[src/rtl/uart_rom_loader_pkg.sv]
// Shared types for the UART ROM loader: session states, receiver bit phases,
// byte-order helper and the debug view of both FSMs.
package uart_rom_loader_pkg;

  typedef enum logic [3:0] {
    S_IDLE,
    S_WAIT_ACK,
    S_HDR_HI,
    S_HDR_LO,
    S_W_HI,
    S_W_LO,
    S_LOAD,
    S_RELEASE,
    S_CSUM,
    S_DONE,
    S_ERR
  } state_t;

  typedef enum logic [2:0] {
    RX_IDLE,
    RX_START,
    RX_DATA,
    RX_STOP,
    RX_DONE
  } rx_phase_t;

  typedef struct packed {
    state_t    state;
    rx_phase_t rx_phase;
  } dbg_t;

  // The stream is big-endian: the first byte of every pair is the high byte.
  localparam int HI_SHIFT = 8;

  function automatic logic [15:0] join_be(input logic [7:0] first_byte,
                                          input logic [7:0] second_byte);
    return (16'(first_byte) << HI_SHIFT) | 16'(second_byte);
  endfunction

endpackage

[src/rtl/uart_rom_loader_if.sv]
// ROM-loading handshake between the UART loader (master) and hack_soc (slave).
interface uart_rom_loader_if #(
  parameter int DATA_WIDTH = 16
);
  // 4-phase handshake: master raises rom_loader_load with rom_loader_data
  // stable; slave raises rom_loader_load_received once captured; master drops
  // load; slave drops load_received. Data only changes while both are low.
  // rom_loader_ack means the slave is ready with its write address zeroed.
  logic                  rom_loader_reset;
  logic                  rom_loader_load;
  logic [DATA_WIDTH-1:0] rom_loader_data;
  logic                  rom_loader_ack;
  logic                  rom_loader_load_received;

  modport master (
    output rom_loader_reset,
    output rom_loader_load,
    output rom_loader_data,
    input  rom_loader_ack,
    input  rom_loader_load_received
  );

  modport slave (
    input  rom_loader_reset,
    input  rom_loader_load,
    input  rom_loader_data,
    output rom_loader_ack,
    output rom_loader_load_received
  );
endinterface

[src/rtl/uart_rom_loader_rx.sv]
// 8N1 UART byte receiver: 2-flop synchronizer, mid-bit sampling, glitch
// rejection on the start bit, one-cycle byte_valid / framing_err pulses.
module uart_rx_byte
  import uart_rom_loader_pkg::*;
#(
  parameter int CLKS_PER_BIT = 217
) (
  input  logic       clk,
  input  logic       reset,
  input  logic       uart_rx,
  output logic       byte_valid,
  output logic [7:0] byte_data,
  output logic       framing_err,
  output rx_phase_t  phase
);

  localparam logic [15:0] FULL_M1 = 16'(CLKS_PER_BIT - 1);
  localparam logic [15:0] HALF_M1 = 16'((CLKS_PER_BIT / 2) - 1);

  logic        rx_meta, rx_s, rx_prev;
  rx_phase_t   phase_q, phase_d;
  logic [15:0] cnt_q, cnt_d;
  logic [2:0]  bit_q, bit_d;
  logic [7:0]  shift_q, shift_d;
  logic        stop_q, stop_d;

  always_ff @(posedge clk or posedge reset) begin
    if (reset) begin
      rx_meta <= 1'b1;
      rx_s    <= 1'b1;
      rx_prev <= 1'b1;
      phase_q <= RX_IDLE;
      cnt_q   <= '0;
      bit_q   <= '0;
      shift_q <= '0;
      stop_q  <= 1'b0;
    end else begin
      rx_meta <= uart_rx;
      rx_s    <= rx_meta;
      rx_prev <= rx_s;
      phase_q <= phase_d;
      cnt_q   <= cnt_d;
      bit_q   <= bit_d;
      shift_q <= shift_d;
      stop_q  <= stop_d;
    end
  end

  always_comb begin
    phase_d = phase_q;
    cnt_d   = cnt_q + 16'd1;
    bit_d   = bit_q;
    shift_d = shift_q;
    stop_d  = stop_q;
    unique case (phase_q)
      RX_IDLE: begin
        cnt_d = '0;
        if (rx_prev && !rx_s) phase_d = RX_START;
      end
      RX_START: begin
        // Line back high at mid start bit means the edge was a glitch.
        if (cnt_q == HALF_M1) begin
          cnt_d   = '0;
          bit_d   = '0;
          phase_d = rx_s ? RX_IDLE : RX_DATA;
        end
      end
      RX_DATA: begin
        if (cnt_q == FULL_M1) begin
          cnt_d   = '0;
          shift_d = {rx_s, shift_q[7:1]};
          if (bit_q == 3'd7) phase_d = RX_STOP;
          else               bit_d   = bit_q + 3'd1;
        end
      end
      RX_STOP: begin
        if (cnt_q == FULL_M1) begin
          cnt_d   = '0;
          stop_d  = rx_s;
          phase_d = RX_DONE;
        end
      end
      RX_DONE: begin
        cnt_d   = '0;
        phase_d = RX_IDLE;
      end
      default: phase_d = RX_IDLE;
    endcase
  end

  assign byte_valid  = (phase_q == RX_DONE) &&  stop_q;
  assign framing_err = (phase_q == RX_DONE) && !stop_q;
  assign byte_data   = shift_q;
  assign phase       = phase_q;

endmodule

[src/rtl/uart_rom_loader.sv]
// Receives a Hack program over UART and writes it into ROM over the 4-phase
// rom_loader handshake. Define UART_ROM_LOADER_CHECKSUM_EN for a trailing XOR byte.
module uart_rom_loader
  import uart_rom_loader_pkg::*;
#(
  parameter int CLKS_PER_BIT = 217,
  parameter int DATA_WIDTH   = 16
) (
  input  logic                clk,
  input  logic                reset,
  input  logic                uart_rx,
  input  logic                run,
  output logic                done_loading,
  output logic                error,
  uart_rom_loader_if.master   rl,
  output dbg_t                dbg
);

  localparam state_t END_STATE =
`ifdef UART_ROM_LOADER_CHECKSUM_EN
    S_CSUM;
`else
    S_DONE;
`endif

  logic       byte_valid, framing_err;
  logic [7:0] byte_data;
  rx_phase_t  rx_phase;

  uart_rx_byte #(.CLKS_PER_BIT(CLKS_PER_BIT)) u_rx (
    .clk        (clk),
    .reset      (reset),
    .uart_rx    (uart_rx),
    .byte_valid (byte_valid),
    .byte_data  (byte_data),
    .framing_err(framing_err),
    .phase      (rx_phase)
  );

  state_t                state_q, state_d;
  logic                  run_q;
  logic                  hold_valid_q, hold_valid_d;
  logic [7:0]            hold_data_q, hold_data_d;
  logic [15:0]           count_q, count_d;
  logic [7:0]            hi_q, hi_d;
  logic [DATA_WIDTH-1:0] data_q, data_d;
  logic                  error_q, error_d;
`ifdef UART_ROM_LOADER_CHECKSUM_EN
  logic [7:0]            csum_q, csum_d;
`endif

  logic       run_rise, in_session, consuming, avail, take, overrun;
  logic [7:0] cur_byte;

  assign run_rise   = run && !run_q;
  assign in_session = (state_q != S_IDLE) && (state_q != S_DONE) && (state_q != S_ERR);
  assign consuming  = (state_q == S_HDR_HI) || (state_q == S_HDR_LO) ||
                      (state_q == S_W_HI)   || (state_q == S_W_LO)   ||
                      (state_q == S_CSUM);
  // A byte can be consumed straight off the receiver so LOAD follows the LO byte by one cycle.
  assign avail      = hold_valid_q || byte_valid;
  assign cur_byte   = hold_valid_q ? hold_data_q : byte_data;
  assign take       = consuming && avail;
  assign overrun    = in_session && byte_valid && hold_valid_q && !take;

  always_ff @(posedge clk or posedge reset) begin
    if (reset) begin
      state_q      <= S_IDLE;
      run_q        <= 1'b0;
      hold_valid_q <= 1'b0;
      hold_data_q  <= '0;
      count_q      <= '0;
      hi_q         <= '0;
      data_q       <= '0;
      error_q      <= 1'b0;
`ifdef UART_ROM_LOADER_CHECKSUM_EN
      csum_q       <= '0;
`endif
    end else begin
      state_q      <= state_d;
      run_q        <= run;
      hold_valid_q <= hold_valid_d;
      hold_data_q  <= hold_data_d;
      count_q      <= count_d;
      hi_q         <= hi_d;
      data_q       <= data_d;
      error_q      <= error_d;
`ifdef UART_ROM_LOADER_CHECKSUM_EN
      csum_q       <= csum_d;
`endif
    end
  end

  always_comb begin
    state_d      = state_q;
    hold_valid_d = hold_valid_q;
    hold_data_d  = hold_data_q;
    count_d      = count_q;
    hi_d         = hi_q;
    data_d       = data_q;
    error_d      = error_q;

    // Holding register: refilled by a byte landing in the same cycle one is taken.
    if (!in_session) begin
      hold_valid_d = 1'b0;
    end else if (take) begin
      hold_valid_d = hold_valid_q && byte_valid;
      if (hold_valid_q && byte_valid) hold_data_d = byte_data;
    end else if (byte_valid) begin
      hold_valid_d = 1'b1;
      hold_data_d  = byte_data;
    end

`ifdef UART_ROM_LOADER_CHECKSUM_EN
    csum_d = csum_q;
    if (state_q == S_IDLE)                csum_d = '0;
    else if (take && state_q != S_CSUM)   csum_d = csum_q ^ cur_byte;
`endif

    unique case (state_q)
      S_IDLE: begin
        if (run_rise) begin
          state_d = S_WAIT_ACK;
          error_d = 1'b0;
        end
      end
      S_WAIT_ACK: if (rl.rom_loader_ack) state_d = S_HDR_HI;
      S_HDR_HI: begin
        if (avail) begin
          hi_d    = cur_byte;
          state_d = S_HDR_LO;
        end
      end
      S_HDR_LO: begin
        if (avail) begin
          count_d = join_be(hi_q, cur_byte);
          state_d = (join_be(hi_q, cur_byte) == 16'd0) ? END_STATE : S_W_HI;
        end
      end
      S_W_HI: begin
        if (avail) begin
          hi_d    = cur_byte;
          state_d = S_W_LO;
        end
      end
      S_W_LO: begin
        if (avail) begin
          data_d  = DATA_WIDTH'(join_be(hi_q, cur_byte));
          state_d = S_LOAD;
        end
      end
      S_LOAD: if (rl.rom_loader_load_received) state_d = S_RELEASE;
      S_RELEASE: begin
        if (!rl.rom_loader_load_received) begin
          count_d = count_q - 16'd1;
          state_d = (count_q == 16'd1) ? END_STATE : S_W_HI;
        end
      end
`ifdef UART_ROM_LOADER_CHECKSUM_EN
      S_CSUM: if (avail) state_d = (cur_byte == csum_q) ? S_DONE : S_ERR;
`endif
      S_DONE: if (!run) state_d = S_IDLE;
      S_ERR:  if (!run) state_d = S_IDLE;
      default: state_d = S_IDLE;
    endcase

    if (in_session && (framing_err || overrun)) state_d = S_ERR;
    if (state_d == S_ERR) error_d = 1'b1;
  end

  assign rl.rom_loader_reset = in_session;
  assign rl.rom_loader_load  = (state_q == S_LOAD);
  assign rl.rom_loader_data  = data_q;
  assign done_loading        = (state_q == S_DONE);
  assign error               = error_q;
  assign dbg.state           = state_q;
  assign dbg.rx_phase        = rx_phase;

endmodule

[src/flat_wrapper.sv]
// flat-port wrapper written by rule: the top's interface ports become plain ports
module uart_rom_loader_flat import uart_rom_loader_pkg::*;
#(
  parameter int CLKS_PER_BIT = 217,
  parameter int DATA_WIDTH   = 16
)
  (clk, reset, uart_rx, run, done_loading, error, dbg, rl_rom_loader_reset, rl_rom_loader_load, rl_rom_loader_data, rl_rom_loader_ack, rl_rom_loader_load_received);
  uart_rom_loader_if #(.DATA_WIDTH(DATA_WIDTH)) rl_i ();
  input  logic clk;
  input  logic reset;
  input  logic uart_rx;
  input  logic run;
  output logic done_loading;
  output logic error;
  output dbg_t dbg;
  output wire logic [$bits(rl_i.rom_loader_reset)-1:0] rl_rom_loader_reset;
  output wire logic [$bits(rl_i.rom_loader_load)-1:0] rl_rom_loader_load;
  output wire logic [$bits(rl_i.rom_loader_data)-1:0] rl_rom_loader_data;
  input wire logic [$bits(rl_i.rom_loader_ack)-1:0] rl_rom_loader_ack;
  input wire logic [$bits(rl_i.rom_loader_load_received)-1:0] rl_rom_loader_load_received;
  assign rl_rom_loader_reset = rl_i.rom_loader_reset;
  assign rl_rom_loader_load = rl_i.rom_loader_load;
  assign rl_rom_loader_data = rl_i.rom_loader_data;
  assign rl_i.rom_loader_ack = rl_rom_loader_ack;
  assign rl_i.rom_loader_load_received = rl_rom_loader_load_received;
  uart_rom_loader #(.CLKS_PER_BIT(CLKS_PER_BIT), .DATA_WIDTH(DATA_WIDTH)) u_core (.clk(clk), .reset(reset), .uart_rx(uart_rx), .run(run), .done_loading(done_loading), .error(error), .rl(rl_i), .dbg(dbg));
endmodule
[config.mk]
export PLATFORM = ihp-sg13g2
export DESIGN_NAME = uart_rom_loader_flat
export DESIGN_NICKNAME = d
export VERILOG_FILES = /design/src/rtl/uart_rom_loader_pkg.sv /design/src/rtl/uart_rom_loader_if.sv /design/src/rtl/uart_rom_loader_rx.sv /design/src/rtl/uart_rom_loader.sv /design/src/flat_wrapper.sv
export SDC_FILE = /design/constraint.sdc
export NUM_CORES = 1
export LEC_CHECK = 0
export ABC_AREA = 1
export BUFFER_PORTS_ARGS = -buffer_cell sg13g2_buf_1
export CAP_MARGIN = 20
export CORE_ASPECT_RATIO = 1.5
export CORE_MARGIN = 25
export CORE_UTILIZATION = 50
export DETAILED_ROUTE_END_ITERATION = 10
export PLACE_DENSITY = 0.76
export SLEW_MARGIN = 20
export SYNTH_ARGS = -nofsm -noshare
export SYNTH_HDL_FRONTEND = slang
export SYNTH_SLANG_ARGS = --single-unit
[constraint.sdc]
create_clock -name clk -period 5 [get_ports clk]
set_clock_uncertainty 0.1 [all_clocks]
set_input_delay 0.75 -clock clk [delete_from_list [all_inputs] [get_ports clk]]
set_output_delay 0.75 -clock clk [all_outputs]
set_load 0.02 [all_outputs]
==> flow_results.xml, run 1 <==
<?xml version="1.0" encoding="UTF-8"?>
<metrics>
  <group name="outcome">
    <metric name="run_status" unit="">finished, violations left</metric>
    <metric name="failed_checks" unit="">fanout limit</metric>
  </group>
  <group name="logic_synthesis">
    <metric name="mappedNetlistArea" unit="µm²">8010</metric>
    <metric name="synth.net_count" unit="">540</metric>
    <metric name="synth_flop_cell" unit="">dfrbpq_1</metric>
    <metric name="syn_avg_cell_area" unit="µm²">15.0</metric>
    <metric name="yosysWarnings" unit="">1</metric>
    <metric name="yosys_register_bits" unit="">89</metric>
    <metric name="synth_sequential_area_ratio" unit="%">54.5</metric>
    <metric name="synthDistinctLibCells" unit="">26</metric>
    <metric name="syn-instance-count" unit="">534</metric>
  </group>
  <group name="final_layout">
    <metric name="layoutNonFillerInstCount" unit="">606</metric>
    <metric name="insertedDiodeCount" unit="">0</metric>
    <metric name="nFillCells" unit="">818</metric>
    <metric name="commonest_cells_after_routing_fill_and_taps_aside" unit="">dfrbpq_1 (89), inv_1 (84), nand2_1 (80)</metric>
    <metric name="areaGrowthSynthToFinish" unit="%">13.8</metric>
    <metric name="mostFrequentLayoutCell" unit="">dfrbpq_1</metric>
    <metric name="post_route_cells_drive_above_1_share" unit="%">5.78</metric>
    <metric name="post_layout_util" unit="%">58.7</metric>
    <metric name="nets" unit="">607</metric>
  </group>
  <group name="global_route">
    <metric name="grt_max_degree" unit="">17</metric>
    <metric name="global_route.usage.total" unit="%">6.50</metric>
    <metric name="global_route_wire_length_before_repair" unit="µm">23500</metric>
    <metric name="initial_antenna_violation_count" unit="">0</metric>
    <metric name="overflow" unit="">0</metric>
    <metric name="number_of_global_route_vias_before_repair" unit="">3696</metric>
  </group>
  <group name="power">
    <metric name="net-switching-power" unit="W">0.000440</metric>
    <metric name="power.share.switching" unit="%">21.5</metric>
    <metric name="worst_ir_drop_vdd" unit="mV">2.21</metric>
    <metric name="combPwrFrac" unit="%">13.7</metric>
    <metric name="fraction_of_power_consumed_by_the_clock_network" unit="%">34.4</metric>
    <metric name="cellLeakagePower" unit="nW">456</metric>
    <metric name="pwr_density_cell" unit="nW/µm²">224</metric>
    <metric name="p_int" unit="W">0.00160</metric>
    <metric name="sequentialPowerShare" unit="%">52.0</metric>
  </group>
  <group name="route">
    <metric name="drt-wirelength-per-cell" unit="µm">24.2</metric>
    <metric name="vias" unit="">3884</metric>
    <metric name="detailedRoute.firstPassIterationCount" unit="">5</metric>
    <metric name="dr.first_iter.drc_count" unit="">291</metric>
    <metric name="route.detailed.drc" unit="">0</metric>
    <metric name="postRouteWirelength" unit="µm">14700</metric>
    <metric name="detail_route.vias_per_cell" unit="">6.41</metric>
    <metric name="ant_nets" unit="">0</metric>
  </group>
  <group name="place">
    <metric name="numPortBuffers" unit="">32</metric>
    <metric name="place.detailed.hpwl" unit="µm">11400</metric>
    <metric name="place.detailed.instances" unit="">582</metric>
    <metric name="gp_routability_congestion" unit="">0.511</metric>
  </group>
  <group name="floorplanning">
    <metric name="core_region_area" unit="µm²">15500</metric>
    <metric name="top_level_ports" unit="">33</metric>
    <metric name="placement_rows" unit="">40</metric>
    <metric name="dieHeight" unit="µm">205</metric>
    <metric name="die_w" unit="µm">153</metric>
    <metric name="initial_core_util" unit="%">51.6</metric>
    <metric name="floorplan.tapcells" unit="">0</metric>
    <metric name="die_area" unit="µm²">31400</metric>
  </group>
  <group name="timing">
    <metric name="grt_setup_unrepaired" unit="">no</metric>
    <metric name="timing.final.setup_violations" unit="">0</metric>
    <metric name="setup_total_negative_slack" unit="ps">0</metric>
    <metric name="achievable-frequency" unit="GHz">0.449</metric>
    <metric name="slew_viol_final" unit="">0</metric>
    <metric name="worst_slew_pin_slew" unit="ps">292</metric>
    <metric name="hold_viol_final" unit="">0</metric>
    <metric name="slew_headroom" unit="%">88.3</metric>
    <metric name="drv_fanout" unit="">1</metric>
    <metric name="layout_worst_path_cycle_share" unit="%">44.6</metric>
    <metric name="final_period_minus_worst_setup_slack" unit="ps">2230</metric>
    <metric name="hold-worst-slack" unit="ps">93.7</metric>
  </group>
  <group name="setup_path">
    <metric name="element_type_at_the_critical_path_end" unit="">primary output</metric>
    <metric name="category_of_cells_accounting_for_the_largest_share_of_critical_path_delay" unit="">buffers and inverters</metric>
    <metric name="crit_path_cell_trace" unit="">inv_1 -&gt; nor2_1 -&gt; inv_1 -&gt; nor2_1 -&gt; buf_1</metric>
    <metric name="crit_fanout" unit="">7</metric>
    <metric name="critPathLaunch" unit="">u_core.state_q[2]</metric>
    <metric name="critical_path.max_stage_delay" unit="ps">260</metric>
    <metric name="timing.critical_path.buf_inv" unit="">3</metric>
    <metric name="worst_path_max_delay_cell" unit="">inv_1</metric>
    <metric name="worst_flop_to_flop_path_startpoint" unit="">u_core.state_q[2]</metric>
    <metric name="cp_data_required_time" unit="ps">4150</metric>
    <metric name="setup.worst_path.class" unit="">reg -&gt; out</metric>
    <metric name="crit_path_start_kind" unit="">flip-flop</metric>
    <metric name="worst-endpoint-arrival" unit="ps">1380</metric>
  </group>
  <group name="clock_network">
    <metric name="cts.sinks" unit="">89</metric>
    <metric name="clk_latency" unit="ps">290</metric>
    <metric name="clk_transition_reported_paths" unit="ps">30</metric>
    <metric name="cts_inserted_buffers" unit="">17</metric>
    <metric name="cts_root_buffer" unit="">buf_8</metric>
    <metric name="cts_tree" unit="">done</metric>
    <metric name="post_cts_resized" unit="">0</metric>
    <metric name="clock_path_buffers" unit="">2</metric>
    <metric name="post-cts-setup-buffers" unit="">0</metric>
    <metric name="ctsHtreeMaxLevel" unit="">4</metric>
    <metric name="cts.hold.buffers_added" unit="">0</metric>
  </group>
  <group name="worst_hold_path">
    <metric name="min_delay_src" unit="">u_core.u_rx.rx_meta</metric>
    <metric name="worstHoldPathType" unit="">reg -&gt; reg</metric>
  </group>
  <group name="job">
    <metric name="maxCapViolations" unit="">0</metric>
  </group>
</metrics>
==> registers in the layout (all words and copies together) (netlist names), 3 cells and up <==
| register | flops |
|---|---|
| u_core.u_rx.phase | 3 |
| u_core.u_rx.bit_q | 3 |
| u_core.hi_q | 8 |
| u_core.hold_data_q | 8 |
| u_core.rl.rom_loader_data | 16 |
| u_core.u_rx.cnt_q | 16 |
| u_core.state_q | 4 |
| u_core.count_q | 16 |
| u_core.u_rx.byte_data | 8 |
==> synthesized netlist by cell type, types with 3 or more instances <==
| master | count | area (µm²) |
|---|---|---|
| dfrbpq_1 | 89 | 4360 |
| nand2_1 | 80 | 581 |
| inv_1 | 77 | 419 |
| nor2_1 | 65 | 472 |
| o21ai_1 | 62 | 562 |
| a21oi_1 | 42 | 381 |
| nor3_1 | 27 | 245 |
| nand3_1 | 21 | 191 |
| nand2b_1 | 8 | 72.6 |
| buf_1 | 7 | 50.8 |
| buf_2 | 6 | 54.4 |
| nand4_1 | 6 | 65.3 |
| nor4_1 | 6 | 65.3 |
| mux2_1 | 5 | 90.7 |
| nand3b_1 | 5 | 63.5 |
| nor3_2 | 5 | 81.6 |
| inv_2 | 4 | 29.0 |
| a22oi_1 | 3 | 32.5 |
| buf_4 | 3 | 43.5 |
| nand2_2 | 3 | 32.7 |
| nor2_2 | 3 | 32.7 |
==> path summary, 6_finish.rpt <==
path,cells after the start,endpoint,slack [ps]
max reg2reg,13,u_core.count_q[11],2920
min,0,u_core.u_rx.rx_s,90
min reg2reg,0,u_core.u_rx.rx_s,90
max in group asynchronous,5,u_core.rl.rom_loader_data[13],3410
max,5,rl_rom_loader_load,2770
min in group asynchronous,2,u_core.u_rx.bit_q[2],680
==> logic make-up after synthesis <==
| logic type | share of synthesized area [%] |
|---|---|
| AND/OR/NAND/NOR | 24.6 |
| AO/OA/AOI/OAI | 12.3 |
| flip-flops | 54.5 |
| buffers and inverters | 7.46 |
| multiplexers | 1.13 |
==> per-layer routing <==
metal   vias up  global-route usage, %  routed length, µm
Metal1     1950                      -                  -
Metal2     1765                   18.9               8440
Metal3      169                   8.14               5250
Metal4        0                  0.275                969
Metal5        -                      0                  0
==> metrics by stage <==
step / worst slack [ps] / area [µm²] / power, W
after floorplan: 2400 / 8010 / 0.00128
after global placement: 2950 / 8320 / 0.00133
after detailed placement: 2860 / 8320 / 0.00134
after CTS: 2780 / 9110 / 0.00205
after global routing: 2610 / 9110 / 0.00212
final: 2770 / 9110 / 0.00204
==> power groups by stage <==
stage	registers (W)	logic [W]	clock network, W
2_1_floorplan	0.00107	0.000206	0
3_3_place_gp	0.00107	0.000268	0
3_5_place_dp	0.00107	0.000275	0
4_1_cts	0.00106	0.000278	0.000712
5_1_grt	0.00106	0.000315	0.000738
6_report	0.00106	0.000279	0.000701
==> cell type report <==
type | instances | area, µm² | area share (%)
multi-input cells | 348 | 3050 | 33.5
flip-flops and latches | 89 | 4360 | 47.9
inverters | 81 | 448 | 4.92
clock inverters | 7 | 38.1 | 0.418
clock buffers | 17 | 749 | 8.23
repair buffers | 64 | 464 | 5.10
Power figures use the tool's default switching activity.
==> inputs of run 2 (changes only) <==
PLACE_DENSITY = 0.79   (was 0.76)
clock period = 2 ns   (was 5 ns; I/O delays follow)
==> flow_results.xml, run 2 (same netlist as run 1, synthesis figures left out) <==
<?xml version="1.0" encoding="UTF-8"?>
<metrics>
  <group name="final_layout">
    <metric name="commonest_cells_after_routing_fill_and_taps_aside" unit="">dfrbpq_1 (89), inv_1 (83), nand2_1 (80)</metric>
    <metric name="sequential_cell_area" unit="µm²">4360</metric>
    <metric name="areaGrowthSynthToFinish" unit="%">14.5</metric>
    <metric name="mostFrequentLayoutCell" unit="">dfrbpq_1</metric>
    <metric name="insertedDiodeCount" unit="">0</metric>
    <metric name="nFillCells" unit="">784</metric>
    <metric name="area_of_the_multi_input_gates" unit="µm²">3050</metric>
    <metric name="nets" unit="">614</metric>
    <metric name="post_route_cells_drive_above_1_share" unit="%">5.87</metric>
  </group>
  <group name="clock_network">
    <metric name="cts_tree" unit="">done</metric>
    <metric name="ctsHtreeMaxLevel" unit="">4</metric>
    <metric name="cts_root_buffer" unit="">buf_8</metric>
    <metric name="cts_inserted_buffers" unit="">17</metric>
    <metric name="clk_transition_reported_paths" unit="ps">30</metric>
    <metric name="clock_path_buffers" unit="">2</metric>
    <metric name="post-cts-setup-buffers" unit="">0</metric>
    <metric name="cts.sinks" unit="">89</metric>
    <metric name="post_cts_resized" unit="">0</metric>
    <metric name="clk_latency" unit="ps">290</metric>
  </group>
  <group name="route">
    <metric name="wirelength_metal2" unit="µm">8320</metric>
    <metric name="drt-wirelength-per-cell" unit="µm">23.9</metric>
    <metric name="metal3WireLength" unit="µm">5350</metric>
    <metric name="dr.first_iter.drc_count" unit="">243</metric>
    <metric name="vias" unit="">3863</metric>
    <metric name="detail_route.vias_per_cell" unit="">6.30</metric>
    <metric name="wl_metal4" unit="µm">947</metric>
    <metric name="detailedRoute.firstPassIterationCount" unit="">5</metric>
    <metric name="postRouteWirelength" unit="µm">14600</metric>
    <metric name="route.detailed.drc" unit="">0</metric>
    <metric name="ant_nets" unit="">0</metric>
  </group>
  <group name="floorplanning">
    <metric name="top_level_ports" unit="">33</metric>
    <metric name="die_w" unit="µm">153</metric>
    <metric name="core_region_area" unit="µm²">15500</metric>
    <metric name="floorplan.tapcells" unit="">0</metric>
    <metric name="initial_core_util" unit="%">51.6</metric>
    <metric name="dieHeight" unit="µm">205</metric>
    <metric name="placement_rows" unit="">40</metric>
    <metric name="die_area" unit="µm²">31400</metric>
  </group>
  <group name="timing">
    <metric name="final_period_minus_worst_setup_slack" unit="ps">1760</metric>
    <metric name="grt_setup_unrepaired" unit="">no</metric>
    <metric name="drv_fanout" unit="">1</metric>
    <metric name="setup_total_negative_slack" unit="ps">0</metric>
    <metric name="hold-worst-slack" unit="ps">57.8</metric>
    <metric name="worst_slew_pin_slew" unit="ps">353</metric>
    <metric name="slew_viol_final" unit="">0</metric>
    <metric name="timing.final.setup_violations" unit="">0</metric>
    <metric name="layout_worst_path_cycle_share" unit="%">87.9</metric>
    <metric name="hold_viol_final" unit="">0</metric>
    <metric name="slew_headroom" unit="%">85.9</metric>
    <metric name="achievable-frequency" unit="GHz">0.569</metric>
  </group>
  <group name="setup_path">
    <metric name="setup.worst_path.class" unit="">reg -&gt; reg</metric>
    <metric name="worst_path_max_delay_cell" unit="">dfrbpq_1</metric>
    <metric name="timing.critical_path.buf_inv" unit="">4</metric>
    <metric name="worst-endpoint-arrival" unit="ps">1820</metric>
    <metric name="crit_path_cell_trace" unit="">nor2_1 -&gt; inv_2 -&gt; nor3_2 -&gt; nor2_1 -&gt; inv_2 -&gt; nor2_1 -&gt; inv_1 -&gt; nand2_2 -&gt; buf_1 -&gt; a21oi_1 -&gt; a22oi_1 -&gt; o21ai_1</metric>
    <metric name="category_of_cells_accounting_for_the_largest_share_of_critical_path_delay" unit="">simple AND/OR/NAND/NOR gates</metric>
    <metric name="crit_fanout" unit="">8</metric>
    <metric name="critical_path.max_stage_delay" unit="ps">220</metric>
    <metric name="cp_data_required_time" unit="ps">2060</metric>
    <metric name="crit_path_frequent_cell" unit="">nor2_1</metric>
    <metric name="element_type_at_the_critical_path_end" unit="">flip-flop</metric>
    <metric name="crit_path_start_kind" unit="">flip-flop</metric>
    <metric name="worst_flop_to_flop_path_startpoint" unit="">u_core.u_rx.phase[0]</metric>
    <metric name="critPathLaunch" unit="">u_core.u_rx.phase[0]</metric>
  </group>
  <group name="global_route">
    <metric name="global_route.usage.total" unit="%">6.60</metric>
    <metric name="initial_antenna_violation_count" unit="">0</metric>
    <metric name="global_route_wire_length_before_repair" unit="µm">23900</metric>
    <metric name="number_of_global_route_vias_before_repair" unit="">3736</metric>
    <metric name="grt_max_degree" unit="">17</metric>
    <metric name="overflow" unit="">0</metric>
  </group>
  <group name="outcome">
    <metric name="run_status" unit="">finished, violations left</metric>
    <metric name="failed_checks" unit="">fanout limit</metric>
  </group>
  <group name="job">
    <metric name="maxCapViolations" unit="">0</metric>
  </group>
  <group name="power">
    <metric name="pwr_density_cell" unit="nW/µm²">556</metric>
    <metric name="cellLeakagePower" unit="nW">455</metric>
    <metric name="worst_ir_drop_vdd" unit="mV">6.74</metric>
  </group>
  <group name="place">
    <metric name="numPortBuffers" unit="">32</metric>
    <metric name="place.detailed.hpwl" unit="µm">11400</metric>
    <metric name="gp_routability_congestion" unit="">0.503</metric>
  </group>
  <group name="worst_hold_path">
    <metric name="min_delay_src" unit="">run</metric>
    <metric name="worstHoldPathType" unit="">in -&gt; reg</metric>
  </group>
</metrics>
-- run 2: cell count changes in the layout (fill, tap and decap cells not counted), sizes merged --
cell	before	now
buf	81	87
dlygate4sd3	0	1
-- run 2: final timing paths --
path                            slack (ps)                   to  cells after the start
worst max-delay path                   240    u_core.count_q[8]                     12
worst min-delay path                    60         u_core.run_q                      1
worst max register to register         240    u_core.count_q[8]                     12
worst min register to register          90     u_core.u_rx.rx_s                      0
max in group asynchronous             1110   u_core.count_q[11]                      4
min in group asynchronous              160  u_core.u_rx.rx_meta                      2
-- run 2: what timing repair did --
action,4_1_cts,5_1_grt
hold buffers,1,0
setup endpoints to repair,0,0
endpoints found under the hold margin,1,0
-- run 2: per-stage QoR --
step	power (W)	setup WS [ps]	cell area, µm²	utilization, %	cells
global route	0.00529	44.0	9170	59.1	613
CTS	0.00511	267	9170	59.1	613
global placement	0.00333	344	8370	53.9	588
floorplan	0.00319	422	8010	-	534
detailed placement	0.00335	307	8370	53.9	588
finish	0.00510	243	9170	59.1	613
-- run 2: metal layers --
metal,GRT usage (%),part of all wire [%],vias up
Metal3,8.63,37,153
Metal1,-,-,1961
Metal4,0.347,6.5,2
Metal2,18.7,57,1747
Metal5,0,0.14,-
-- run 2: final cells by class --
type                            count  share of cell area [%]
Timing Repair Buffer               71                    5.72
Clock buffer                       17                    8.17
Multi-Input combinational cell    348                    33.3
Inverter                           81                    4.91
Sequential cell                    89                    47.5
Clock inverter                      7                   0.415
-- run 2: report_power, final --
part           internal [W]  total (W)  switching (W)
sequential          0.00258    0.00265      0.0000657
combinational      0.000212   0.000693       0.000482
clock               0.00121    0.00176       0.000549
==> inputs of run 3 (changes only) <==
CELL_PAD_IN_SITES_DETAIL_PLACEMENT = 0   (was default)
CELL_PAD_IN_SITES_GLOBAL_PLACEMENT = 1   (was default)
CORE_UTILIZATION = 43   (was 50)
CTS_BUF_LIST = sg13g2_buf_8 sg13g2_buf_16   (was default)
PLACE_DENSITY = 0.84   (was 0.79)
==> flow_results.xml, run 3 (same netlist as run 1, synthesis figures left out) <==
<?xml version="1.0" encoding="UTF-8"?>
<metrics>
  <group name="place">
    <metric name="numPortBuffers" unit="">32</metric>
    <metric name="place.detailed.hpwl" unit="µm">11200</metric>
    <metric name="gp_routability_congestion" unit="">0.493</metric>
    <metric name="placed_area" unit="µm²">8360</metric>
  </group>
  <group name="setup_path">
    <metric name="cp_data_required_time" unit="ps">1600</metric>
    <metric name="setup.worst_path.class" unit="">reg -&gt; out</metric>
    <metric name="element_type_at_the_critical_path_end" unit="">primary output</metric>
    <metric name="crit_path_start_kind" unit="">flip-flop</metric>
    <metric name="crit_fanout" unit="">5</metric>
    <metric name="worst-endpoint-arrival" unit="ps">1310</metric>
  </group>
  <group name="floorplanning">
    <metric name="initial_core_util" unit="%">44.4</metric>
    <metric name="placement_rows" unit="">43</metric>
    <metric name="die_area" unit="µm²">35000</metric>
    <metric name="die_w" unit="µm">161</metric>
    <metric name="core_region_area" unit="µm²">18000</metric>
    <metric name="floorplan.tapcells" unit="">0</metric>
    <metric name="dieHeight" unit="µm">217</metric>
    <metric name="top_level_ports" unit="">33</metric>
  </group>
  <group name="timing">
    <metric name="setup_total_negative_slack" unit="ps">0</metric>
    <metric name="layout_worst_path_cycle_share" unit="%">85.6</metric>
    <metric name="grt_setup_unrepaired" unit="">no</metric>
    <metric name="final_period_minus_worst_setup_slack" unit="ps">1710</metric>
    <metric name="hold-worst-slack" unit="ps">28.3</metric>
    <metric name="slew_viol_final" unit="">0</metric>
    <metric name="slew_headroom" unit="%">84.6</metric>
    <metric name="drv_fanout" unit="">1</metric>
    <metric name="timing.final.setup_violations" unit="">0</metric>
    <metric name="achievable-frequency" unit="GHz">0.584</metric>
    <metric name="worst_slew_pin_slew" unit="ps">387</metric>
    <metric name="hold_viol_final" unit="">0</metric>
  </group>
  <group name="final_layout">
    <metric name="commonest_cells_after_routing_fill_and_taps_aside" unit="">dfrbpq_1 (89), inv_1 (83), nand2_1 (80)</metric>
    <metric name="nets" unit="">612</metric>
    <metric name="post_route_cells_drive_above_1_share" unit="%">6.38</metric>
    <metric name="mostFrequentLayoutCell" unit="">dfrbpq_1</metric>
    <metric name="insertedDiodeCount" unit="">0</metric>
    <metric name="areaGrowthSynthToFinish" unit="%">14.5</metric>
    <metric name="post_route_design_area" unit="µm²">9170</metric>
  </group>
  <group name="route">
    <metric name="vias" unit="">3696</metric>
    <metric name="wl_metal4" unit="µm">288</metric>
    <metric name="wirelength_metal2" unit="µm">8460</metric>
    <metric name="route.detailed.drc" unit="">0</metric>
    <metric name="metal3WireLength" unit="µm">5490</metric>
    <metric name="detailedRoute.firstPassIterationCount" unit="">6</metric>
    <metric name="dr.first_iter.drc_count" unit="">148</metric>
    <metric name="detail_route.vias_per_cell" unit="">6.05</metric>
    <metric name="ant_nets" unit="">0</metric>
    <metric name="drt-wirelength-per-cell" unit="µm">23.3</metric>
    <metric name="postRouteWirelength" unit="µm">14200</metric>
  </group>
  <group name="clock_network">
    <metric name="cts_root_buffer" unit="">buf_8</metric>
    <metric name="clock_path_buffers" unit="">2</metric>
    <metric name="cts_inserted_buffers" unit="">17</metric>
    <metric name="cts_tree" unit="">done</metric>
    <metric name="clk_transition_reported_paths" unit="ps">30</metric>
    <metric name="clk_latency" unit="ps">300</metric>
    <metric name="post_cts_resized" unit="">0</metric>
    <metric name="cts.sinks" unit="">89</metric>
    <metric name="ctsHtreeMaxLevel" unit="">4</metric>
  </group>
  <group name="global_route">
    <metric name="global_route_wire_length_before_repair" unit="µm">23000</metric>
    <metric name="grt_max_degree" unit="">17</metric>
    <metric name="global_route.usage.total" unit="%">5.67</metric>
    <metric name="overflow" unit="">0</metric>
    <metric name="initial_antenna_violation_count" unit="">0</metric>
    <metric name="number_of_global_route_vias_before_repair" unit="">3719</metric>
  </group>
  <group name="power">
    <metric name="pwr_density_cell" unit="nW/µm²">556</metric>
    <metric name="post-layout-total-power" unit="W">0.00510</metric>
    <metric name="worst_ir_drop_vdd" unit="mV">4.81</metric>
    <metric name="cellLeakagePower" unit="nW">602</metric>
  </group>
  <group name="outcome">
    <metric name="failed_checks" unit="">fanout limit</metric>
    <metric name="run_status" unit="">finished, violations left</metric>
  </group>
  <group name="worst_hold_path">
    <metric name="worstHoldPathType" unit="">in -&gt; reg</metric>
  </group>
  <group name="job">
    <metric name="maxCapViolations" unit="">0</metric>
  </group>
</metrics>
[run 3: cell types whose count changed in the layout (fill, tap and decap cells not counted), sizes merged]
cell,delta
buf,-2
[run 3: worst max-delay path, cell delays in order, from the launching register on]
cell,delay (ps)
dfrbpq_1,210
inv_1,110
nor2_1,140
inv_1,80
nor3_1,140
inv_1,60
nand3_1,70
inv_1,80
buf_1,130
[run 3: what timing repair did]
action                    4_1_cts  5_1_grt
hold buffers                    1        0
setup buffers                   0        0
hold endpoints to repair        1        0
[run 3: routing by layer]
metal   part of all wire [%]  track usage [%]
Metal5                     0                0
Metal4                   2.0                0
Metal3                    39             7.98
Metal2                    59             15.5
[run 3: final cells by class]
class / count / area (µm²)
clock buffers: 17 / 749
inverters: 81 / 450
fillers: 1045 / 8850
repair buffers: 69 / 521
flip-flops and latches: 89 / 4360
multi-input cells: 348 / 3050
clock inverters: 7 / 38.1
[run 3: power by group]
part | switching (W) | internal, W | total, W
registers | 0.0000653 | 0.00258 | 0.00265
clock network | 0.000548 | 0.00121 | 0.00176
logic | 0.000485 | 0.000212 | 0.000697
total | 0.00110 | 0.00400 | 0.00510
[run 3: per-stage QoR]
step / std cells / worst slack [ps] / util, %
CTS: 611 / 255 / 50.9
floorplan: 534 / 422 / -
detailed placement: 586 / 357 / 46.4
global route: 611 / 136 / 50.9
finish: 611 / 289 / 50.9
global placement: 586 / 404 / 46.4
[run 3: worst paths after layout]
| kind | from | endpoint | slack [ps] | depth (start not counted) |
|---|---|---|---|---|
| max | u_core.state_q[1] | rl_rom_loader_reset | 290 | 8 |
| max in group asynchronous | reset | u_core.rl.rom_loader_data[10] | 1120 | 5 |
| min in group asynchronous | reset | u_core.u_rx.byte_data[2] | 130 | 2 |
| min reg2reg | u_core.u_rx.rx_meta | u_core.u_rx.rx_s | 90 | 0 |
| max reg2reg | u_core.state_q[3] | u_core.count_q[8] | 340 | 9 |
| min | run | u_core.run_q | 30 | 1 |
